The PDK used here is IHP SG13G2 with a modified .lib file: the timing, capacitance and power values were changed, while the .lef, .gds and wire RC files are unchanged. All results below are for the modified .lib, and differ from what the original PDK gives.

$ cat config.mk
export PLATFORM = ihp-sg13g2
export DESIGN_NAME = micro_sequencer
export DESIGN_NICKNAME = d
export VERILOG_FILES = /design/src/rtl/usq_pkg.sv /design/src/rtl/usq_stack.sv /design/src/rtl/micro_sequencer.sv
export SDC_FILE = /design/constraint.sdc
export NUM_CORES = 1
export LEC_CHECK = 0
export BUFFER_PORTS_ARGS = -buffer_cell sg13g2_buf_2
export CAP_MARGIN = 25
export CORE_AREA = 18 18 135 138
export CTS_BUF_LIST = sg13g2_buf_8
export DETAILED_ROUTE_END_ITERATION = 7
export DIE_AREA = 0 0 153 156
export GPL_TIMING_DRIVEN = 0
export LIB_FILES = /design/modified/sg13g2_stdcell_typ_1p20V_25C.lib
export PLACE_DENSITY_LB_ADDON = 0.08
export SLEW_MARGIN = 20
export SYNTH_ARGS = -nofsm -noshare
export SYNTH_HDL_FRONTEND = slang
export SYNTH_SLANG_ARGS = --single-unit
$ cat constraint.sdc
create_clock -name CLK -period 1.5 [get_ports CLK]
set_input_delay 0.075 -clock CLK [delete_from_list [all_inputs] [get_ports CLK]]
set_output_delay 0.075 -clock CLK [all_outputs]
set_load 0.01 [all_outputs]
$ cat src/rtl/usq_pkg.sv
// Shared encodings for the microprogram sequencer: next-state modes and
// the instruction-register field used for dispatch.
package usq_pkg;

    typedef enum logic [2:0] {
        MODE_INC      = 3'd0,
        MODE_JUMP     = 3'd1,
        MODE_DISPATCH = 3'd2,
        MODE_COND     = 3'd3,
        MODE_WAIT     = 3'd4,
        MODE_CALL     = 3'd5,
        MODE_RET      = 3'd6,
        MODE_FETCH    = 3'd7
    } ns_mode_e;

    localparam int DISP_HI = 27;
    localparam int DISP_LO = 24;

endpackage

$ cat src/rtl/usq_stack.sv
// Return-address LIFO for micro-subroutine calls; push/pop/clear with
// full/empty flags and a synchronous active-high reset of the pointer.
module usq_stack #(
    parameter int DEPTH = 4,
    parameter int WIDTH = 8
) (
    input  logic             i_clk,
    input  logic             i_clr,
    input  logic             i_push,
    input  logic             i_pop,
    input  logic             i_clear,
    input  logic [WIDTH-1:0] i_data,
    output logic [WIDTH-1:0] o_data,
    output logic             o_full,
    output logic             o_empty
);
    import usq_pkg::*;

    localparam int SP_W  = $clog2(DEPTH + 1);
    localparam int IDX_W = (DEPTH > 1) ? $clog2(DEPTH) : 1;

    logic [WIDTH-1:0] r_mem [DEPTH];
    logic [SP_W-1:0]  r_sp;
    logic [IDX_W-1:0] w_wr_idx;
    logic [IDX_W-1:0] w_rd_idx;

    assign w_wr_idx = IDX_W'(r_sp);
    assign w_rd_idx = IDX_W'(r_sp - SP_W'(1));
    assign o_full   = (r_sp == SP_W'(DEPTH));
    assign o_empty  = (r_sp == '0);
    assign o_data   = r_mem[w_rd_idx];

    // NOTE: sequential state uses non-blocking assignments so every register samples pre-edge values.
    always_ff @(posedge i_clk) begin
        if (i_clr || i_clear) begin
            r_sp <= '0;
        end else if (i_push && !o_full) begin
            r_sp <= r_sp + SP_W'(1);
        end else if (i_pop && !o_empty) begin
            r_sp <= r_sp - SP_W'(1);
        end
    end

    // NOTE: storage is left unreset; entries above the pointer are never read, so only r_sp needs clearing.
    always_ff @(posedge i_clk) begin
        if (i_push && !o_full) begin
            r_mem[w_wr_idx] <= i_data;
        end
    end

endmodule

$ cat src/rtl/micro_sequencer.sv
// Microprogram sequencer: next-address selection, state register, MOC wait
// timeout and sticky fault flags around a return-address stack.
module micro_sequencer
    import usq_pkg::*;
#(
    parameter int                ADDR_W      = 8,
    parameter int                IR_W        = 32,
    parameter int                STACK_DEPTH = 4,
    parameter int                MOC_TIMEOUT = 15,
    parameter logic [ADDR_W-1:0] FAULT_ADDR  = '1
) (
    input  logic              CLK,
    input  logic              CLR,
    input  logic              moc,
    input  logic [IR_W-1:0]   ir,
    input  logic              cond,
    input  logic [2:0]        ns_mode,
    input  logic              ns_inv,
    input  logic [ADDR_W-1:0] ns_target,
    output logic [ADDR_W-1:0] state,
    output logic              waiting,
    output logic              mem_err,
    output logic              stack_err
);
    localparam int CNT_W = (MOC_TIMEOUT < 2) ? 1 : $clog2(MOC_TIMEOUT);

    ns_mode_e          w_mode;
    logic [ADDR_W-1:0] r_state;
    logic [ADDR_W-1:0] w_next;
    logic [ADDR_W-1:0] w_inc;
    logic [CNT_W-1:0]  r_wait_cnt;
    logic [CNT_W-1:0]  w_wait_cnt_next;
    logic              r_mem_err;
    logic              r_stack_err;
    logic              w_set_mem_err;
    logic              w_set_stack_err;
    logic              w_push;
    logic              w_pop;
    logic              w_clear;
    logic              w_moc_ok;
    logic              w_timed_out;
    logic [ADDR_W-1:0] w_top;
    logic              w_full;
    logic              w_empty;

    assign w_mode      = ns_mode_e'(ns_mode);
    assign w_inc       = r_state + ADDR_W'(1);
    assign w_moc_ok    = moc ^ ns_inv;
    assign w_timed_out = (MOC_TIMEOUT != 0) && (r_wait_cnt == CNT_W'(MOC_TIMEOUT - 1));

    assign state     = r_state;
    assign waiting   = (w_mode == MODE_WAIT) && !w_moc_ok;
    assign mem_err   = r_mem_err;
    assign stack_err = r_stack_err;

    usq_stack #(
        .DEPTH (STACK_DEPTH),
        .WIDTH (ADDR_W)
    ) u_stack (
        .i_clk   (CLK),
        .i_clr   (CLR),
        .i_push  (w_push),
        .i_pop   (w_pop),
        .i_clear (w_clear),
        .i_data  (w_inc),
        .o_data  (w_top),
        .o_full  (w_full),
        .o_empty (w_empty)
    );

    // NOTE: every signal gets a default before the case so no path leaves one unassigned (no latches).
    always_comb begin
        w_next          = w_inc;
        w_wait_cnt_next = '0;
        w_push          = 1'b0;
        w_pop           = 1'b0;
        w_clear         = 1'b0;
        w_set_mem_err   = 1'b0;
        w_set_stack_err = 1'b0;
        unique case (w_mode)
            MODE_INC:      w_next = w_inc;
            MODE_JUMP:     w_next = ns_target;
            MODE_DISPATCH: w_next = ns_target + ADDR_W'(ir[DISP_HI:DISP_LO]);
            MODE_COND:     w_next = (cond ^ ns_inv) ? ns_target : w_inc;
            MODE_WAIT: begin
                if (w_moc_ok) begin
                    w_next = w_inc;
                end else if (w_timed_out) begin
                    w_next        = FAULT_ADDR;
                    w_set_mem_err = 1'b1;
                end else begin
                    w_next          = r_state;
                    w_wait_cnt_next = r_wait_cnt + CNT_W'(1);
                end
            end
            MODE_CALL: begin
                if (w_full) begin
                    w_next          = FAULT_ADDR;
                    w_set_stack_err = 1'b1;
                end else begin
                    w_push = 1'b1;
                    w_next = ns_target;
                end
            end
            MODE_RET: begin
                if (w_empty) begin
                    w_next          = FAULT_ADDR;
                    w_set_stack_err = 1'b1;
                end else begin
                    w_pop  = 1'b1;
                    w_next = w_top;
                end
            end
            MODE_FETCH: begin
                w_next  = '0;
                w_clear = 1'b1;
            end
        endcase
    end

    always_ff @(posedge CLK) begin
        if (CLR) begin
            r_state     <= '0;
            r_wait_cnt  <= '0;
            r_mem_err   <= 1'b0;
            r_stack_err <= 1'b0;
        end else begin
            r_state     <= w_next;
            r_wait_cnt  <= w_wait_cnt_next;
            r_mem_err   <= r_mem_err | w_set_mem_err;
            r_stack_err <= r_stack_err | w_set_stack_err;
        end
    end

endmodule

$ cat ihp-sg13g2_excerpts/config.mk
# Some lines of ihp-sg13g2/config.mk
# A value set with ?= is a default, which the design's own settings replace.
export DONT_USE_CELLS += \
sg13g2_lgcp_1 \
sg13g2_sighold \
sg13g2_slgcp_1 \
sg13g2_dfrbp_2
export CORE_MARGIN ?= 17.5
export PLACE_DENSITY ?= 0.65
export MIN_ROUTING_LAYER    ?= Metal2
export MAX_ROUTING_LAYER    ?= Metal5
$ cat ihp-sg13g2_excerpts/tech.lef
# Some lines of ihp-sg13g2/lef/sg13g2_tech.lef
LAYER Metal2
  TYPE ROUTING ;
  DIRECTION VERTICAL ;
  PITCH 0.48 ;
  WIDTH 0.20 ;
END Metal2
LAYER Metal3
  TYPE ROUTING ;
  DIRECTION HORIZONTAL ;
  PITCH 0.42 ;
  WIDTH 0.20 ;
END Metal3
LAYER Metal4
  TYPE ROUTING ;
  DIRECTION VERTICAL ;
  PITCH 0.48 ;
  WIDTH 0.20 ;
END Metal4
LAYER Metal5
  TYPE ROUTING ;
  DIRECTION HORIZONTAL ;
  PITCH 0.42 ;
  WIDTH 0.20 ;
END Metal5
# Some lines of ihp-sg13g2/lef/sg13g2_stdcell.lef
SITE CoreSite
  CLASS CORE ;
  SIZE 0.48 BY 3.78 ;
END CoreSite
$ cat ihp-sg13g2_excerpts/setRC.tcl
# Some lines of ihp-sg13g2/setRC.tcl
# kohm/um and pF/um, for estimates until the routed wires are extracted.
set_layer_rc -layer Metal2 -resistance 2.53519E-03 -capacitance 1.69121E-04
set_layer_rc -layer Metal3 -resistance 1.54329E-03 -capacitance 1.82832E-04
set_layer_rc -layer Metal4 -resistance 6.31424E-04 -capacitance 1.66454E-04
set_layer_rc -layer Metal5 -resistance 6.84051E-04 -capacitance 8.57431E-05
set_wire_rc -signal -resistance 2.07259E-03 -capacitance 1.73072E-04
set_wire_rc -clock -resistance 2.48603E-03 -capacitance 1.44812E-04
$ cat ihp-sg13g2_excerpts/modified/cells.lib
/* modified .lib: these are not the original PDK's values */
/* Excerpt of the modified library that the flow read. It holds, for a selection of cell families,
   the type with the most total area after synthesis (run 1). Some cells of the worst setup path
   after synthesis (run 1) are included. Delay tables are given for some arcs of that path, cut to
   the rows and columns near its slews and loads. Where several tables fit an arc's edges, the
   slowest sets its delay; tables that set no delay on this path are left out. The other tables are
   samples, cut to their first index points. Everything else is left out. */
/* /design/modified/sg13g2_stdcell_typ_1p20V_25C.lib (modified) */
library (sg13g2_stdcell_typ_1p20V_25C) {
  delay_model : table_lookup;
  capacitive_load_unit (1,pf);
  leakage_power_unit : "1pW";
  time_unit : "1ns";
  voltage_unit : "1V";
  nom_voltage : 1.2;
  power_lut_template (POWER_7x7ds1) {
    variable_1 : input_transition_time;
    variable_2 : total_output_net_capacitance;
  }
  lu_table_template (TIMING_DELAY_7x7ds1) {
    variable_1 : input_net_transition;
    variable_2 : total_output_net_capacitance;
  }
  power_lut_template (passive_POWER_7x1ds1) {
    variable_1 : input_transition_time;
  }
  cell (sg13g2_a21oi_1) {
    area : 9.072;
    cell_leakage_power : 254.139;
    pin (Y) {
      direction : "output";
      function : "!((A1*A2)+B1)";
      internal_power () {
        related_pin : "B1";
        rise_power (POWER_7x7ds1) {
          index_1 ("0.0186, 0.0966");
          index_2 ("0.001, 0.0234");
          values ( \
            "0.00262369, 0.00314717", \
            "0.00255414, 0.00285601" \
          );
        }
      }
    }
    pin (A1) {
      direction : "input";
      capacitance : 0.00358656;
    }
    pin (A2) {
      direction : "input";
      capacitance : 0.00362889;
    }
    pin (B1) {
      direction : "input";
      capacitance : 0.00342517;
    }
  }
  cell (sg13g2_a22oi_1) {
    area : 10.8486;
    pin (Y) {
      direction : "output";
      function : "!((A1*A2)+(B1*B2))";
      timing () {
        related_pin : "A2";
        timing_sense : negative_unate;
        timing_type : combinational;
        when : "(A1 * B1)";
        cell_rise (TIMING_DELAY_7x7ds1) {
          index_1 ("0.0186, 0.0966");
          index_2 ("0.001, 0.0234, 0.039");
          values ( \
            "0.0798088, 0.249821, 0.366135", \
            "0.118868, 0.293736, 0.410769" \
          );
        }
      }
    }
    pin (A1) {
      direction : "input";
      capacitance : 0.0036933;
    }
    pin (A2) {
      direction : "input";
      capacitance : 0.00368387;
    }
    pin (B1) {
      direction : "input";
      capacitance : 0.00361507;
    }
    pin (B2) {
      direction : "input";
      capacitance : 0.00358831;
    }
  }
  cell (sg13g2_and2_1) {
    area : 9.072;
    cell_leakage_power : 180.269;
    pin (X) {
      direction : "output";
      function : "(A*B)";
      timing () {
        related_pin : "A";
        timing_sense : positive_unate;
        timing_type : combinational;
        cell_rise (TIMING_DELAY_7x7ds1) {
          index_1 ("0.0186, 0.0966");
          index_2 ("0.001, 0.0234");
          values ( \
            "0.0570158, 0.116171", \
            "0.084699, 0.144691" \
          );
        }
      }
    }
    pin (A) {
      direction : "input";
      capacitance : 0.00305107;
    }
    pin (B) {
      direction : "input";
      capacitance : 0.00304334;
    }
  }
  cell (sg13g2_buf_8) {
    area : 23.5872;
    cell_leakage_power : 1329.96;
    pin (X) {
      direction : "output";
      function : "A";
      timing () {
        related_pin : "A";
        timing_sense : positive_unate;
        timing_type : combinational;
        cell_fall (TIMING_DELAY_7x7ds1) {
          index_1 ("0.0186, 0.0966");
          index_2 ("0.001, 0.1872, 0.312");
          values ( \
            "0.0800618, 0.163302, 0.208664", \
            "0.127251, 0.212028, 0.257466" \
          );
        }
      }
    }
    pin (A) {
      direction : "input";
      capacitance : 0.00907973;
    }
  }
  cell (sg13g2_dfrbpq_1) {
    area : 48.9888;
    cell_leakage_power : 760.669;
    pin (Q) {
      direction : "output";
      function : "IQ";
      timing () {
        related_pin : "CLK";
        timing_sense : non_unate;
        timing_type : rising_edge;
        cell_fall (TIMING_DELAY_7x7ds1) {
          index_1 ("0.0186, 0.0966");
          index_2 ("0.001, 0.0234");
          values ( \
            "0.185142, 0.250942", \
            "0.230273, 0.296224" \
          );
        }
      }
    }
    pin (CLK) {
      direction : "input";
      capacitance : 0.00252041;
      internal_power () {
        rise_power (passive_POWER_7x1ds1) {
          index_1 ("0.0186, 0.0966");
          values ( \
            "0.0130352, 0.0125794" \
          );
        }
      }
    }
    pin (D) {
      direction : "input";
      capacitance : 0.00129185;
    }
    pin (RESET_B) {
      direction : "input";
      capacitance : 0.00462886;
    }
    ff (IQ,IQN) {
      clear : "RESET_B'";
      clocked_on : "CLK";
      next_state : "D";
    }
  }
  cell (sg13g2_inv_1) {
    area : 5.4432;
    cell_leakage_power : 97.0249;
    pin (Y) {
      direction : "output";
      function : "!(A)";
      timing () {
        related_pin : "A";
        timing_sense : negative_unate;
        timing_type : combinational;
        cell_rise (TIMING_DELAY_7x7ds1) {
          index_1 ("0.0186, 0.0966");
          index_2 ("0.001, 0.0234");
          values ( \
            "0.0178913, 0.0738603", \
            "0.0346551, 0.11082" \
          );
        }
      }
    }
    pin (A) {
      direction : "input";
      capacitance : 0.00298215;
    }
  }
  cell (sg13g2_mux4_1) {
    area : 38.1024;
    cell_leakage_power : 697.463;
    pin (X) {
      direction : "output";
      function : "(A0*(!S0*!S1))+(A1*(S0*!S1))+(A2*(!S0*S1))+(A3*(S0*S1))";
      timing () {
        related_pin : "S0";
        timing_sense : negative_unate;
        timing_type : combinational;
        when : "(A2 * !A3 * S1)";
        cell_fall (TIMING_DELAY_7x7ds1) {
          index_1 ("0.0186, 0.0966, 0.174");
          index_2 ("0.001, 0.0234");
          values ( \
            "0.210422, 0.297841", \
            "0.253182, 0.340449", \
            "0.28046, 0.367632" \
          );
        }
      }
    }
    pin (A0) {
      direction : "input";
      capacitance : 0.00297717;
    }
    pin (A1) {
      direction : "input";
      capacitance : 0.00295292;
    }
    pin (A2) {
      direction : "input";
      capacitance : 0.00297572;
    }
    pin (A3) {
      direction : "input";
      capacitance : 0.00304181;
    }
    pin (S0) {
      direction : "input";
      capacitance : 0.00882619;
    }
    pin (S1) {
      direction : "input";
      capacitance : 0.00536931;
    }
  }
  cell (sg13g2_nand2_1) {
    area : 7.2576;
    cell_leakage_power : 143.805;
    pin (Y) {
      direction : "output";
      function : "!(A*B)";
    }
    pin (A) {
      direction : "input";
      capacitance : 0.00230874;
    }
    pin (B) {
      direction : "input";
      capacitance : 0.0023825;
    }
  }
  cell (sg13g2_nand4_1) {
    area : 10.8864;
    pin (Y) {
      direction : "output";
      function : "!(A*B*C*D)";
      timing () {
        related_pin : "A";
        timing_sense : negative_unate;
        timing_type : combinational;
        cell_fall (TIMING_DELAY_7x7ds1) {
          index_1 ("0.0186, 0.0966, 0.174");
          index_2 ("0.001, 0.0234");
          values ( \
            "0.0491423, 0.203141", \
            "0.0716241, 0.231771", \
            "0.0874646, 0.260361" \
          );
        }
      }
    }
    pin (A) {
      direction : "input";
      capacitance : 0.00229682;
    }
    pin (B) {
      direction : "input";
      capacitance : 0.00240827;
    }
    pin (C) {
      direction : "input";
      capacitance : 0.00242326;
    }
    pin (D) {
      direction : "input";
      capacitance : 0.00239947;
    }
  }
  cell (sg13g2_nor2_1) {
    area : 7.2576;
    cell_leakage_power : 212.284;
    pin (Y) {
      direction : "output";
      function : "!(A+B)";
      timing () {
        related_pin : "A";
        timing_sense : negative_unate;
        timing_type : combinational;
        cell_rise (TIMING_DELAY_7x7ds1) {
          index_1 ("0.0186, 0.0966");
          index_2 ("0.001, 0.0234");
          values ( \
            "0.0335583, 0.138334", \
            "0.0524885, 0.163232" \
          );
        }
      }
      internal_power () {
        related_pin : "B";
        rise_power (POWER_7x7ds1) {
          index_1 ("0.0186, 0.0966");
          index_2 ("0.001, 0.0234");
          values ( \
            "0.00218997, 0.00259958", \
            "0.00210819, 0.00235125" \
          );
        }
      }
    }
    pin (A) {
      direction : "input";
      capacitance : 0.00246295;
    }
    pin (B) {
      direction : "input";
      capacitance : 0.00236444;
    }
  }
  cell (sg13g2_o21ai_1) {
    area : 9.072;
    cell_leakage_power : 350.793;
    pin (Y) {
      direction : "output";
      function : "!((A1+A2)*B1)";
      timing () {
        related_pin : "B1";
        timing_sense : negative_unate;
        timing_type : combinational;
        when : "(!A1 * A2)";
        cell_fall (TIMING_DELAY_7x7ds1) {
          index_1 ("0.0186, 0.0966");
          index_2 ("0.001, 0.0234");
          values ( \
            "0.0305325, 0.125421", \
            "0.0513187, 0.164905" \
          );
        }
      }
    }
    pin (A1) {
      direction : "input";
      capacitance : 0.00293325;
    }
    pin (A2) {
      direction : "input";
      capacitance : 0.00290632;
    }
    pin (B1) {
      direction : "input";
      capacitance : 0.00279238;
    }
  }
  cell (sg13g2_or2_1) {
    area : 9.072;
    cell_leakage_power : 234.386;
    pin (X) {
      direction : "output";
      function : "(A+B)";
      timing () {
        related_pin : "A";
        timing_sense : positive_unate;
        timing_type : combinational;
        cell_rise (TIMING_DELAY_7x7ds1) {
          index_1 ("0.0186, 0.0966, 0.174");
          index_2 ("0.001, 0.0234");
          values ( \
            "0.045657, 0.0990962", \
            "0.0757596, 0.129623", \
            "0.0951726, 0.14974" \
          );
        }
      }
    }
    pin (A) {
      direction : "input";
      capacitance : 0.00199969;
    }
    pin (B) {
      direction : "input";
      capacitance : 0.00186067;
    }
  }
  cell (sg13g2_tiehi) {
    area : 7.2576;
    cell_leakage_power : 75.4859;
    pin (L_HI) {
      direction : "output";
      function : "1";
    }
  }
  cell (sg13g2_xnor2_1) {
    area : 14.5152;
    cell_leakage_power : 372.005;
    pin (Y) {
      direction : "output";
      function : "!(A^B)";
      timing () {
        related_pin : "A";
        timing_sense : non_unate;
        timing_type : combinational;
        cell_rise (TIMING_DELAY_7x7ds1) {
          index_1 ("0.0186, 0.0966, 0.174");
          index_2 ("0.001, 0.0234, 0.039");
          values ( \
            "0.041885, 0.14354, 0.212787", \
            "0.0630921, 0.168309, 0.237837", \
            "0.0762663, 0.189703, 0.259831" \
          );
        }
      }
    }
    pin (A) {
      direction : "input";
      capacitance : 0.00545314;
    }
    pin (B) {
      direction : "input";
      capacitance : 0.00493566;
    }
  }
}
(results with the modified .lib)
Use of the excerpt's cells after synthesis (run 1)
{ "synth_cell_usage": {"columns": ["cell", "n", "total_area_um2"], "rows": [
  ["dfrbpq_1", 49, 2400.5],
  ["a21oi_1", 38, 344.7],
  ["nor2_1", 43, 312.1],
  ["mux4_1", 8, 304.8],
  ["nand2_1", 26, 188.7],
  ["xnor2_1", 12, 174.2],
  ["buf_8", 7, 165.1],
  ["o21ai_1", 17, 154.2],
  ["and2_1", 10, 90.7],
  ["inv_1", 15, 81.6],
  ["a22oi_1", 5, 54.2],
  ["nand4_1", 4, 43.5],
  ["or2_1", 2, 18.1],
  ["tiehi", 1, 7.3],
  ["types not in the excerpt (22)", 86, 961.6],
  ["total", 323, 5301.5]
]} }

Slew, load and delay along the worst setup path after synthesis (run 1)
Ideal clock, no wire load.
{ "synth_path_start": {"path_type": "register to register", "launch_clock_arrival_ns": 0.0000} }
{ "synth_path_arcs": {"columns": ["cell", "pins", "edge_in_out", "input_transition_ns", "fanout", "output_load_pF", "arc_delay_ns", "t_out_ns"], "rows": [
  ["dfrbpq_1", "CLK->Q", "rise->fall", 0.0000, 1, 0.0089, 0.1977, 0.1977],
  ["buf_8", "A->X", "fall->fall", 0.0447, 8, 0.0297, 0.1088, 0.3064],
  ["inv_1", "A->Y", "fall->rise", 0.0349, 2, 0.0198, 0.0718, 0.3782],
  ["buf_8", "A->X", "rise->rise", 0.0772, 10, 0.0500, 0.1316, 0.5098],
  ["mux4_1", "S0->X", "rise->fall", 0.0512, 1, 0.0023, 0.2333, 0.7432],
  ["nand2_1", "B->Y", "fall->rise", 0.0393, 1, 0.0023, 0.0321, 0.7753],
  ["nand4_1", "A->Y", "rise->fall", 0.0260, 1, 0.0036, 0.0694, 0.8446],
  ["a22oi_1", "A2->Y", "fall->rise", 0.0702, 1, 0.0029, 0.1201, 0.9648],
  ["o21ai_1", "B1->Y", "rise->fall", 0.0881, 1, 0.0013, 0.0506, 1.0153]
]} }
{ "synth_capture": {"arrival_ns": 1.0153, "t_required_ns": 1.3526, "slack_ns": 0.3373} }

(results with the modified .lib)
==> tab_implementation.tex, run 1 <==
\begin{tabular}{lr}
\hline
Metric & Value \\
\hline
\multicolumn{2}{l}{\textbf{Synthesis}} \\
Synthesis Warnings & 1 \\
Cell with the most instances after synthesis & dfrbpq\_1 \\
Total standard cell area after synthesis & 5302 µm² \\
Post-synthesis register bit count & 49 \\
Biggest area consumer among synthesized cells & dfrbpq\_1 \\
Gate Count Post-Synth & approximately 320 \\
Main synth FF type & dfrbpq\_1 \\
Number of distinct library cells after synthesis & 36 \\
Post-synth top area share & between 40\% and 50\% \\
Register area share after synthesis & 45.28\% \\
Leading post-synthesis cells by instance count & 49 x dfrbpq\_1, 43 x nor2\_1, 38 x a21oi\_1 \\
Synth top area cells & dfrbpq\_1 45\%, a21oi\_1 6.5\%, nor2\_1 5.9\%, mux4\_1 5.7\%, nand2\_1 3.6\% \\
Mean Syn Cell Area & 16.41 µm² \\
\multicolumn{2}{l}{\textbf{CTS}} \\
Number of CTS-inserted buffers & 9 \\
Clock Tree Buf Depth & 2 \\
CTS tree & built \\
Count of hold buffers inserted by post-cts repair & 0 \\
Clk Latency, worst-skew pair & 0.23 ns \\
Num Clock Sinks & $\sim$50 \\
H-tree lvl count & 3 \\
Clock-pin transition on the worst setup and hold timing paths & 0.04 ns \\
Root buffer cell & buf\_8 \\
\multicolumn{2}{l}{\textbf{Die}} \\
Inserted tap cell count & 0 \\
Total die area & $\sim$24000 µm² \\
Row count & 31 \\
I/O pin total & 59 \\
Overall die height & 156 µm \\
Die outline width & 153 µm \\
Area of the core & roughly 14000 µm² \\
Initial core utilization & 38.79\% \\
\multicolumn{2}{l}{\textbf{STA}} \\
Minimum hold slack & a little over 0.07 ns \\
RSZ-0062 raised after global routing & no \\
Post-route clock skew & 0.003529 ns \\
Timing-limited maximum frequency & slightly above 700 MHz \\
Pins over their fanout limit & 0 \\
Clock period minus final worst setup slack & approximately 1.4 ns \\
Sum of negative setup slack & 0 ns \\
Hold Fails Final Rpt & 0 \\
Tightest Pin Transition & roughly 0.29 ns \\
Headroom to the max-slew limit & 88.38\% \\
Final Slew Violations & 0 \\
Post-route fraction of the period consumed by the critical path & between 90\% and 100\% \\
Number of endpoints failing setup at the final stage & 0 \\
\multicolumn{2}{l}{\textbf{Worst hold path}} \\
Worst Hold Launch & ns\_target[7] \\
Worst min-delay path category & input port to flop \\
\multicolumn{2}{l}{\textbf{Status}} \\
Run status & finished clean \\
\multicolumn{2}{l}{\textbf{Finish}} \\
Antenna diode count & 0 \\
Syn-to-layout area delta & 18.41\% \\
Fraction of layout instances using a drive strength above 1 & between 10\% and 20\% \\
Filler cells & approximately 860 \\
Net count reported at finish & 471 \\
Non-filler cells in the finished layout & 428 \\
\multicolumn{2}{l}{\textbf{Critical path}} \\
Data arrival time at the worst-slack endpoint & 1.49 ns \\
Crit path launch type & flop \\
Crit Path Class & flop to flop \\
Setup crit start & u\_stack.r\_sp[0] \\
Reg2reg start & u\_stack.r\_sp[0] \\
Worst EP required & 1.59 ns \\
Maximum net fanout on the critical path & 8 \\
Critical path capture point type & flop \\
\multicolumn{2}{l}{\textbf{Detailed routing}} \\
Total vias in the final route & 2519 \\
DRC violations left & 0 \\
Initial DRC count & 132 \\
Overall routed net length & 10500 µm \\
Routed WL per cell & approximately 25 µm \\
Number of optimization iterations in the first detailed-route pass & 4 \\
Top layer reached by signal wires & Metal4 \\
Wire length on Metal2 & between 5000 and 6000 µm \\
Length of routed Metal4 wiring & 280 µm \\
Post-DR vias/cell & 5.886 \\
Antenna Nets Post-Route & 0 \\
Wire length on Metal3 & 4728 µm \\
\multicolumn{2}{l}{\textbf{Placement}} \\
Final RePlAce weighted congestion & slightly below 0.5 \\
Buffers on Ports & 29 \\
Placed wire-length estimate after detailed placement & 8412 µm \\
Placed Cells & 412 \\
\multicolumn{2}{l}{\textbf{Pwr}} \\
Static power due to leakage & a little under 700 nW \\
Worst vdd rail ir drop & 0.007522 V \\
Pwr/cell area & 597.9 nW/µm² \\
Post-route total power & about 0.0038 W \\
\multicolumn{2}{l}{\textbf{Global routing}} \\
Overall overflow remaining after global route & 0 \\
Pin count of the biggest net entering global routing & 9 \\
GRT Overall Usage & 6.226\% \\
Number of antenna violations at the first check in global routing & 0 \\
Global-route wire length before repair & 16650 µm \\
Number of global-route vias before repair & 2537 \\
\multicolumn{2}{l}{\textbf{Job}} \\
Max-cap check violation count & 0 \\
\hline
\end{tabular}
## where the power goes
part / internal, W / switching (W)
Clock: 0.000656 / 0.000336
Sequential: 0.00231 / 0.0000629
Combinational: 0.000203 / 0.000183
Total: 0.00317 / 0.000582
## flip-flops by register name (all words and copies together), names as in the netlist
signal and count:
u_stack.r_mem 32, r_wait_cnt 4, stack_err 1, mem_err 1
u_stack.r_sp 3, state 8
## final timing paths
check	depth (start not counted)	to	slack, ns
worst max-delay path	9	state[7]	0.1
worst min-delay path	3	state[7]	0.07
worst max register to register	9	state[7]	0.1
worst min register to register	2	mem_err	0.34
## cell usage in the layout (no fill, tap or decap), drive strengths merged
cell,count
nor2,45
nor3,15
a21oi,38
a22oi,5
o21ai,17
a21o,2
or3,1
inv,24
nand4,4
nor2b,3
and4,1
tiehi,49
xnor2,12
nand2,26
buf,69
a221oi,9
mux4,8
nand3,9
nor4,2
or2,3
dfrbpq,49
xor2,4
nand2b,9
nand3b,5
mux2,4
or4,2
and2,10
and3,3
## per-layer routing
| layer | GRT usage (%) | up-vias |
|---|---|---|
| Metal4 | 0.03940 | 0 |
| Metal5 | 0 | - |
| Metal2 | 16.00 | 1150 |
| Metal3 | 9.718 | 47 |
| Metal1 | - | 1322 |
## metrics by stage
stage	setup slack [ns]	util (%)	instance area [µm²]
floorplan	0.3373	-	5650
global placement	0.1188	43.26	5913
detailed placement	-0.3133	43.90	6000
CTS	0.002972	45.76	6254
global route	0.008596	45.93	6278
finish	0.09822	45.93	6278
## critical path, stage by stage (launching register included)
cell	delay (ns)
dfrbpq_1	0.22
buf_8	0.12
inv_1	0.08
buf_8	0.12
buf_8	0.11
mux4_1	0.27
nand2_1	0.05
nand4_1	0.09
a22oi_1	0.14
o21ai_1	0.06
## cells by family (layout without fill, tap and decap cells)
logic type / count (synthesis) / count (layout) / share of synthesized area (%)
compound gates: 71 / 71 / 13.38
xor+xnor: 16 / 16 / 4.381
buf+inv: 36 / 93 / 7.050
flops: 49 / 49 / 45.28
mux: 12 / 12 / 7.119
other cells: 1 / 49 / 0.1369
simple gates: 138 / 138 / 22.66
## repair_timing
item,CTS,global route
pin swaps,0,1
setup buffers,0,2
hold endpoints to repair,0,0
setup endpoints to repair,14,11
gates resized for setup,6,4
## final cells by class
cell class / instances / area (µm²) / area share, %
tie cells: 49 / 355.6 / 5.665
clock buffers: 9 / 212.3 / 3.382
multi-input cells: 237 / 2520 / 40.14
inverters: 17 / 96.16 / 1.532
repair buffers: 43 / 399.2 / 6.358
plain buffers: 17 / 254.0 / 4.046
flip-flops and latches: 49 / 2402 / 38.27
clock inverters: 7 / 38.10 / 0.6069
Power figures use the tool's default switching activity.
==> inputs of run 2 (changes only) <==
--- a/config.mk
+++ b/config.mk
@@ -13,6 +13,7 @@
 export DIE_AREA = 0 0 153 156
 export GPL_TIMING_DRIVEN = 0
 export LIB_FILES = /design/modified/sg13g2_stdcell_typ_1p20V_25C.lib
+export MAX_ROUTING_LAYER = Metal4
 export PLACE_DENSITY_LB_ADDON = 0.08
 export SLEW_MARGIN = 20
 export SYNTH_ARGS = -nofsm -noshare
==> constraint.sdc (replaced) <==
create_clock -name CLK -period 1.5 [get_ports CLK]
set_input_delay 0.3 -clock CLK [delete_from_list [all_inputs] [get_ports CLK]]
set_output_delay 0.3 -clock CLK [all_outputs]
set_load 0.01 [all_outputs]
(results with the modified .lib)
==> run 2 against run 1 <==
- worst hold slack improved by 0.22 ns
- utilization rose by 0.15 points
- critical path depth did not move
- clock-buffer cell count did not move
- clock skew barely moved
- die area did not move
- final cell count rose by 0.23%
- register-to-register slack barely moved
- sequential power barely moved
- maximum frequency barely moved
- power barely moved
==> tab_implementation.tex, run 2 (same netlist as run 1, synthesis figures left out) <==
\begin{tabular}{lr}
\hline
Metric & Value \\
\hline
\multicolumn{2}{l}{\textbf{Die}} \\
Die outline width & 153 µm (unchanged) \\
Total die area & 23870 µm² (unchanged) \\
I/O pin total & 59 (unchanged) \\
Inserted tap cell count & 0 (unchanged) \\
Area of the core & 13670 µm² (unchanged) \\
Overall die height & 156 µm (unchanged) \\
Row count & 31 (unchanged) \\
Initial core utilization & 38.79\% (unchanged) \\
\multicolumn{2}{l}{\textbf{Placement}} \\
Minimum setup slack after placement & -0.3993 ns (-0.08601 ns) \\
Post-place instance area & 6000 µm² (unchanged) \\
Final RePlAce weighted congestion & 0.6015 (+23\%) \\
Buffers on Ports & 29 (unchanged) \\
Placed wire-length estimate after detailed placement & 8412 µm (unchanged) \\
\multicolumn{2}{l}{\textbf{CTS}} \\
Num Clock Sinks & 49 (unchanged) \\
Clk Latency, worst-skew pair & 0.23 ns (about the same) \\
Clock-pin transition on the worst setup and hold timing paths & 0.04 ns (about the same) \\
CTS tree & built \\
Number of CTS-inserted buffers & 9 (unchanged) \\
Clock Tree Buf Depth & 2 (unchanged) \\
Count of hold buffers inserted by post-cts repair & 0 (unchanged) \\
H-tree lvl count & 3 (unchanged) \\
Root buffer cell & buf\_8 \\
\multicolumn{2}{l}{\textbf{STA}} \\
Final Slew Violations & 0 (unchanged) \\
RSZ-0062 raised after global routing & no \\
Pins over their fanout limit & 0 (unchanged) \\
Number of endpoints failing setup at the final stage & 0 (unchanged) \\
Final setup slack of the worst path & 0.09899 ns (+0.0007615 ns) \\
Hold Fails Final Rpt & 0 (unchanged) \\
Sum of negative setup slack & 0 ns (unchanged) \\
Tightest Pin Transition & 0.2881 ns (-0.003223 ns) \\
Headroom to the max-slew limit & 88.51\% (+0.13 points) \\
Post-route clock skew & 0.003068 ns (-0.0004609 ns) \\
Post-route fraction of the period consumed by the critical path & 93.40\% (about the same) \\
Timing-limited maximum frequency & 713.8 MHz (about the same) \\
Clock period minus final worst setup slack & 1.401 ns (-0.0007615 ns) \\
\multicolumn{2}{l}{\textbf{Critical path}} \\
Crit path launch type & flop \\
Critical-path cell with the highest stage delay & mux4\_1 \\
Critical path capture point type & flop \\
Worst EP required & 1.59 ns (about the same) \\
Data arrival time at the worst-slack endpoint & 1.49 ns (about the same) \\
Most common cell on crit path & buf\_8 \\
Maximum single-stage delay on the critical path & 0.27 ns (about the same) \\
Crit Path Class & flop to flop \\
Maximum net fanout on the critical path & 8 (unchanged) \\
Ordered list of cells on the worst path & buf\_8, inv\_1, buf\_8, buf\_8, mux4\_1, nand2\_1, nand4\_1, a22oi\_1, o21ai\_1 \\
\multicolumn{2}{l}{\textbf{Detailed routing}} \\
Total vias in the final route & 2516 (-0.12\%) \\
DRC violations left & 0 (unchanged) \\
Length of routed Metal4 wiring & 304 µm (+8.6\%) \\
Initial DRC count & 111 (-16\%) \\
Overall routed net length & 10480 µm (-0.17\%) \\
Post-DR vias/cell & 5.865 (-0.35\%) \\
Number of optimization iterations in the first detailed-route pass & 4 (unchanged) \\
Antenna Nets Post-Route & 0 (unchanged) \\
Wire length on Metal2 & 5474 µm (-0.33\%) \\
Routed WL per cell & 24.43 µm (-0.40\%) \\
Wire length on Metal3 & 4702 µm (-0.55\%) \\
\multicolumn{2}{l}{\textbf{Global routing}} \\
Pin count of the biggest net entering global routing & 9 (unchanged) \\
Overall overflow remaining after global route & 0 (unchanged) \\
Number of antenna violations at the first check in global routing & 0 (unchanged) \\
Global-route wire length before repair & 16670 µm (+0.13\%) \\
GRT Overall Usage & 8.723\% (+2.5 points) \\
Number of global-route vias before repair & 2557 (+0.79\%) \\
\multicolumn{2}{l}{\textbf{Finish}} \\
Most common cell after layout, fill and taps aside & tiehi \\
Syn-to-layout area delta & 18.79\% \\
Net count reported at finish & 472 (+0.21\%) \\
Largest reg by FF count & u\_stack.r\_mem \\
Footprint of the multi-input gates & 2520 µm² (unchanged) \\
Fraction of layout instances using a drive strength above 1 & 15.85\% (+0.90 points) \\
Filler cells & 853 (-0.23\%) \\
Top library cells by usage in the layout, fill and taps aside & 49 x tiehi, 48 x dfrbpq\_1, 43 x nor2\_1 \\
Post-route cell area & 6298 µm² (+0.32\%) \\
Antenna diode count & 0 (unchanged) \\
Sequential cell area in the final layout & 2402 µm² (unchanged) \\
Flip-flop count of the largest register, all copies and words added & 32 (unchanged) \\
\multicolumn{2}{l}{\textbf{Pwr}} \\
Pwr/cell area & 596.2 nW/µm² (-0.28\%) \\
Static power due to leakage & 673.2 nW (about the same) \\
Worst vdd rail ir drop & 0.007462 V (-0.79\%) \\
\multicolumn{2}{l}{\textbf{Status}} \\
Run status & finished clean \\
\multicolumn{2}{l}{\textbf{Worst hold path}} \\
Worst min-delay path category & input port to flop \\
\multicolumn{2}{l}{\textbf{Job}} \\
Max-cap check violation count & 0 (unchanged) \\
\hline
\end{tabular}
[run 2: critical path: cells and delay by family, from the launching register on]
kind	cells	cell delay, ns
DFF	1	0.22
muxes	1	0.27
AOI/OAI and AO/OA	2	0.20
and+or+nand+nor	2	0.13
buffers and inverters	4	0.43
[run 2: repair_timing]
item                                    4_1_cts  5_1_grt
pin swaps                                     0        2
endpoints found under the setup margin       20       25
resized for setup                             8        8
setup buffers                                 0        4
[run 2: path summary, 6_finish.rpt]
path                   startpoint       end  slack (ns)  cells past startpoint
hold / removal       ns_target[7]  state[7]        0.30                      3
setup reg to reg  u_stack.r_sp[0]  state[7]         0.1                      9
hold reg to reg           mem_err   mem_err        0.34                      2
setup / recovery  u_stack.r_sp[0]  state[7]         0.1                      9
[run 2: per-layer routing]
layer	track usage (%)	part of all wire (%)	up-vias
Metal3	9.646	45	53
Metal1	-	-	1326
Metal5	-	0	-
Metal4	0.03940	2.9	0
Metal2	16.15	52	1137
[run 2: final cells by class]
type,instances,area share (%)
Buffer,16,3.889
Clock buffer,9,3.371
Clock inverter,7,0.6050
Inverter,17,1.527
Multi-Input combinational cell,237,40.02
Sequential cell,49,38.14
Tie cell,49,5.647
Timing Repair Buffer,45,6.799
[run 2: where the power goes]
part	internal, W	switching (W)
logic	0.000206	0.000183
registers	0.00231	0.0000615
clock network	0.000656	0.000337
total	0.00317	0.000581
[run 2: per-stage QoR]
| stage | util (%) | total power (W) | hold WS (ns) | instances |
|---|---|---|---|---|
| after floorplan | - | 0.002645 | 0.3149 | 371 |
| after global placement | 43.26 | 0.002770 | 0.3205 | 400 |
| after detailed placement | 43.90 | 0.002781 | 0.3241 | 412 |
| after CTS | 45.79 | 0.003783 | 0.2816 | 427 |
| after global routing | 46.08 | 0.003888 | 0.2969 | 429 |
| final | 46.08 | 0.003755 | 0.2964 | 429 |
==> inputs of run 3 (changes only) <==
--- a/config.mk
+++ b/config.mk
@@ -12,10 +12,13 @@
 export DETAILED_ROUTE_END_ITERATION = 7
 export DIE_AREA = 0 0 153 156
 export GPL_TIMING_DRIVEN = 0
+export HOLD_SLACK_MARGIN = 0.08
 export LIB_FILES = /design/modified/sg13g2_stdcell_typ_1p20V_25C.lib
 export MAX_ROUTING_LAYER = Metal4
 export PLACE_DENSITY_LB_ADDON = 0.08
+export SETUP_SLACK_MARGIN = 0.15
 export SLEW_MARGIN = 20
 export SYNTH_ARGS = -nofsm -noshare
 export SYNTH_HDL_FRONTEND = slang
+export SYNTH_HIERARCHICAL = 1
 export SYNTH_SLANG_ARGS = --single-unit
(results with the modified .lib)
==> run 3 against run 2 <==
- highest routed layer unchanged
- sequential cell count unchanged
- combinational power increased by 44%
- critical endpoint is now state[5]
- sequential share of layout area is 2.7 points lower
- the run now ends with setup timing unresolved
- via count fell by 6.5%
- setup slack lost 0.22 ns
- routed wire length is essentially flat
- clock skew increased by 0.0029 ns
- utilization increased by 3.5 points
==> tab_implementation.tex, run 3 <==
\begin{tabular}{lr}
\hline
Metric & Value \\
\hline
\multicolumn{2}{l}{\textbf{Status}} \\
Run status & finished, violations left \\
Failing checks & setup timing \\
\multicolumn{2}{l}{\textbf{CTS}} \\
Clock Tree Buf Depth & 2 (unchanged) \\
Root buffer cell & buf\_8 \\
H-tree lvl count & 3 (unchanged) \\
Num Clock Sinks & 49 (unchanged) \\
Clk Latency, worst-skew pair & 0.23 ns (about the same) \\
Count of hold buffers inserted by post-cts repair & 0 (unchanged) \\
CTS tree & built \\
Number of CTS-inserted buffers & 9 (unchanged) \\
Clock-pin transition on the worst setup and hold timing paths & 0.04 ns (about the same) \\
\multicolumn{2}{l}{\textbf{Job}} \\
Max-cap check violation count & 0 (unchanged) \\
\multicolumn{2}{l}{\textbf{Pwr}} \\
Pwr/cell area & 583.6 nW/µm² (-2.1\%) \\
Proportion of total power due to net switching & 15.17\% (-0.31 points) \\
Worst vdd rail ir drop & 0.006112 V (-18\%) \\
Post-route total power & 0.003953 W (+5.3\%) \\
Proportion of power drawn by flip-flops and latches & 60.3\% (-2.9 points) \\
Part of the total power dissipated in combinational logic & 14.2\% (+3.8 points) \\
Clock Power Share & 25.5\% (-0.9 points) \\
Static power due to leakage & 663.9 nW (-1.4\%) \\
Internal power summed over all cells & 0.003353 W (+5.7\%) \\
Net switching component of the power & 0.0005996 W (+3.2\%) \\
\multicolumn{2}{l}{\textbf{Detailed routing}} \\
Initial DRC count & 178 (+60\%) \\
Overall routed net length & 10490 µm (about the same) \\
Number of optimization iterations in the first detailed-route pass & 4 (unchanged) \\
Total vias in the final route & 2352 (-6.5\%) \\
Routed WL per cell & 26.02 µm (+6.5\%) \\
Post-DR vias/cell & 5.836 (-0.49\%) \\
DRC violations left & 0 (unchanged) \\
Antenna Nets Post-Route & 0 (unchanged) \\
\multicolumn{2}{l}{\textbf{STA}} \\
Clock period minus final worst setup slack & 1.623 ns (+0.2219 ns) \\
Sum of negative setup slack & -0.8956 ns (-0.8956 ns) \\
Timing-limited maximum frequency & 616.2 MHz (-14\%) \\
Final setup slack of the worst path & -0.1229 ns (-0.2219 ns) \\
Hold Fails Final Rpt & 0 (unchanged) \\
Pins over their fanout limit & 0 (unchanged) \\
Number of endpoints failing setup at the final stage & 17 (+17) \\
Headroom to the max-slew limit & 90.20\% (+1.7 points) \\
Post-route fraction of the period consumed by the critical path & 108.2\% (+15 points) \\
Tightest Pin Transition & 0.2456 ns (-0.04250 ns) \\
Final Slew Violations & 0 (unchanged) \\
RSZ-0062 raised after global routing & yes \\
Post-route clock skew & 0.006007 ns (+0.002939 ns) \\
\multicolumn{2}{l}{\textbf{Synthesis}} \\
Simple-gate share of the synthesized area & 18.12\% (-4.5 points) \\
Leading post-synthesis cells by instance count & 49 x dfrbpq\_1, 32 x mux2\_1, 24 x nand2\_1 \\
Mean Syn Cell Area & 18.76 µm² (+14\%) \\
Synthesis Warnings & 4 (+3) \\
Post-synthesis register bit count & 49 (unchanged) \\
Number of distinct library cells after synthesis & 35 (-2.8\%) \\
Combinational family with the most area after synthesis & simple AND/OR/NAND/NOR gates \\
Register area share after synthesis & 44.90\% (-0.38 points) \\
Cell with the most instances after synthesis & dfrbpq\_1 \\
Synth top area cells & dfrbpq\_1 45\%, mux2\_1 11\%, mux4\_1 5.7\%, buf\_8 4.0\%, o21ai\_1 3.4\% \\
Gate Count Post-Synth & 285 (-12\%) \\
Post-synth top area share & 44.90\% (-0.38 points) \\
Main synth FF type & dfrbpq\_1 \\
Area share of xor/xnor cells in the synthesized design & 4.072\% (-0.31 points) \\
Multiplexer share of the synthesized area & 16.56\% (+9.4 points) \\
Biggest area consumer among synthesized cells & dfrbpq\_1 \\
Share of the synthesized area in compound gates (AO/OA/AOI/OAI) & 9.599\% (-3.8 points) \\
Total standard cell area after synthesis & 5347 µm² (+0.86\%) \\
\multicolumn{2}{l}{\textbf{Die}} \\
Overall die height & 156 µm (unchanged) \\
Initial core utilization & 39.12\% (+0.33 points) \\
I/O pin total & 59 (unchanged) \\
Inserted tap cell count & 0 (unchanged) \\
Die outline width & 153 µm (unchanged) \\
Total die area & 23870 µm² (unchanged) \\
Area of the core & 13670 µm² (unchanged) \\
Row count & 31 (unchanged) \\
\multicolumn{2}{l}{\textbf{Critical path}} \\
Stages on worst setup path & 11 (+2) \\
Maximum net fanout on the critical path & 5 (-3) \\
Worst EP required & 1.59 ns (about the same) \\
Cells on worst reg2reg path & 11 (+2) \\
Most common cell on crit path & buf\_16 \\
Maximum single-stage delay on the critical path & 0.25 ns (-0.02 ns) \\
Data arrival time at the worst-slack endpoint & 1.71 ns (+0.22 ns) \\
Critical-path cell with the highest stage delay & mux4\_1 \\
Critical path capture point type & flop \\
Crit path launch type & flop \\
Delay-heaviest family, CP & buffers and inverters \\
Ordered list of cells on the worst path & buf\_8, buf\_16, buf\_16, buf\_16, buf\_2, buf\_16, mux4\_1, and2\_1, or4\_2, a22oi\_1, o21ai\_1 \\
Buffers and inverters on the worst path & 6 (+2) \\
Crit Path Class & flop to flop \\
\multicolumn{2}{l}{\textbf{Placement}} \\
Placed wire-length estimate after detailed placement & 7701 µm (-8.5\%) \\
Minimum setup slack after placement & -0.7827 ns (-0.3834 ns) \\
Final RePlAce weighted congestion & 0.5895 (-2.0\%) \\
Post-place instance area & 6002 µm² (about the same) \\
Buffers on Ports & 29 (unchanged) \\
\multicolumn{2}{l}{\textbf{Global routing}} \\
GRT Overall Usage & 8.635\% (-0.088 points) \\
Global-route wire length before repair & 16370 µm (-1.8\%) \\
Number of global-route vias before repair & 2457 (-3.9\%) \\
Number of antenna violations at the first check in global routing & 0 (unchanged) \\
Overall overflow remaining after global route & 0 (unchanged) \\
Pin count of the biggest net entering global routing & 9 (unchanged) \\
\multicolumn{2}{l}{\textbf{Worst hold path}} \\
Worst min-delay path category & input port to flop \\
Worst hold path depth & 4 (+1) \\
\multicolumn{2}{l}{\textbf{Finish}} \\
Fraction of layout instances using a drive strength above 1 & 18.86\% (+3.0 points) \\
Antenna diode count & 0 (unchanged) \\
Flip-flop count of the largest register, all copies and words added & 32 (unchanged) \\
Top library cells by usage in the layout, fill and taps aside & 49 x tiehi, 48 x dfrbpq\_1, 32 x mux2\_1 \\
Layout Utilization & 49.56\% (+3.5 points) \\
Most common cell after layout, fill and taps aside & tiehi \\
Net count reported at finish & 446 (-5.5\%) \\
Largest reg by FF count & u\_stack/r\_mem \\
Post-route cell area & 6773 µm² (+7.5\%) \\
Syn-to-layout area delta & 26.67\% \\
\hline
\end{tabular}
## run 3: what timing repair did
item                       in CTS  in global routing
hold endpoints to repair        0                  0
setup buffers                   7                 12
cloned                          0                  0
pin swaps                      12                 15
setup endpoints to repair      45                 44
gates resized for setup        30                 13
## run 3: final cells by class
class,instances,area (µm²)
clock buffers,9,212.3
tie cells,49,355.6
fillers,795,6895
multi-input cells,208,2604
clock inverters,7,38.10
plain buffers,15,335.7
inverters,11,74.39
flip-flops and latches,49,2402
repair buffers,55,751.2
## run 3: worst paths after layout
kind                                      start       end  slack (ns)
worst min register to register          mem_err   mem_err        0.35
worst max register to register  u_stack/r_sp[1]  state[5]       -0.12
worst max-delay path            u_stack/r_sp[1]  state[5]       -0.12
worst min-delay path               ns_target[6]  state[6]        0.31
## run 3: power groups by stage
stage / Clock (W) / Combinational [W] / Sequential, W
3_3_place_gp: 0 / 0.000482 / 0.00241
2_1_floorplan: 0 / 0.000371 / 0.00239
6_report: 0.00101 / 0.000560 / 0.00239
4_1_cts: 0.00103 / 0.000540 / 0.00239
5_1_grt: 0.00108 / 0.000607 / 0.00240
3_5_place_dp: 0 / 0.000491 / 0.00241
## run 3: worst register-to-register path, delay by kind of cell, from the launching register on
family | cells | stage delay [ns]
simple gates | 2 | 0.26
compound gates | 2 | 0.16
buf+inv | 6 | 0.58
flops | 1 | 0.23
mux | 1 | 0.25
## run 3: per-stage QoR
| step | cells | hold WS (ns) |
|---|---|---|
| 3_5_place_dp | 368 | 0.3340 |
| 3_3_place_gp | 361 | 0.3243 |
| 5_1_grt | 403 | 0.3047 |
| 6_report | 403 | 0.3127 |
| 2_1_floorplan | 332 | 0.3161 |
| 4_1_cts | 391 | 0.2960 |
## run 3: cells by family (layout without fill, tap and decap cells)
| kind of cell | count (synthesis) | after routing |
|---|---|---|
| compound gates | 49 | 49 |
| xor+xnor | 15 | 15 |
| buf+inv | 26 | 97 |
| flops | 49 | 49 |
| mux | 40 | 40 |
| other cells | 2 | 49 |
| simple gates | 104 | 104 |
## run 3: routing by layer
layer / global-route usage, % / wire length [µm]
Metal5: - / 0
Metal4: 0.01970 / 210
Metal3: 9.500 / 4578
Metal2: 16.08 / 5698
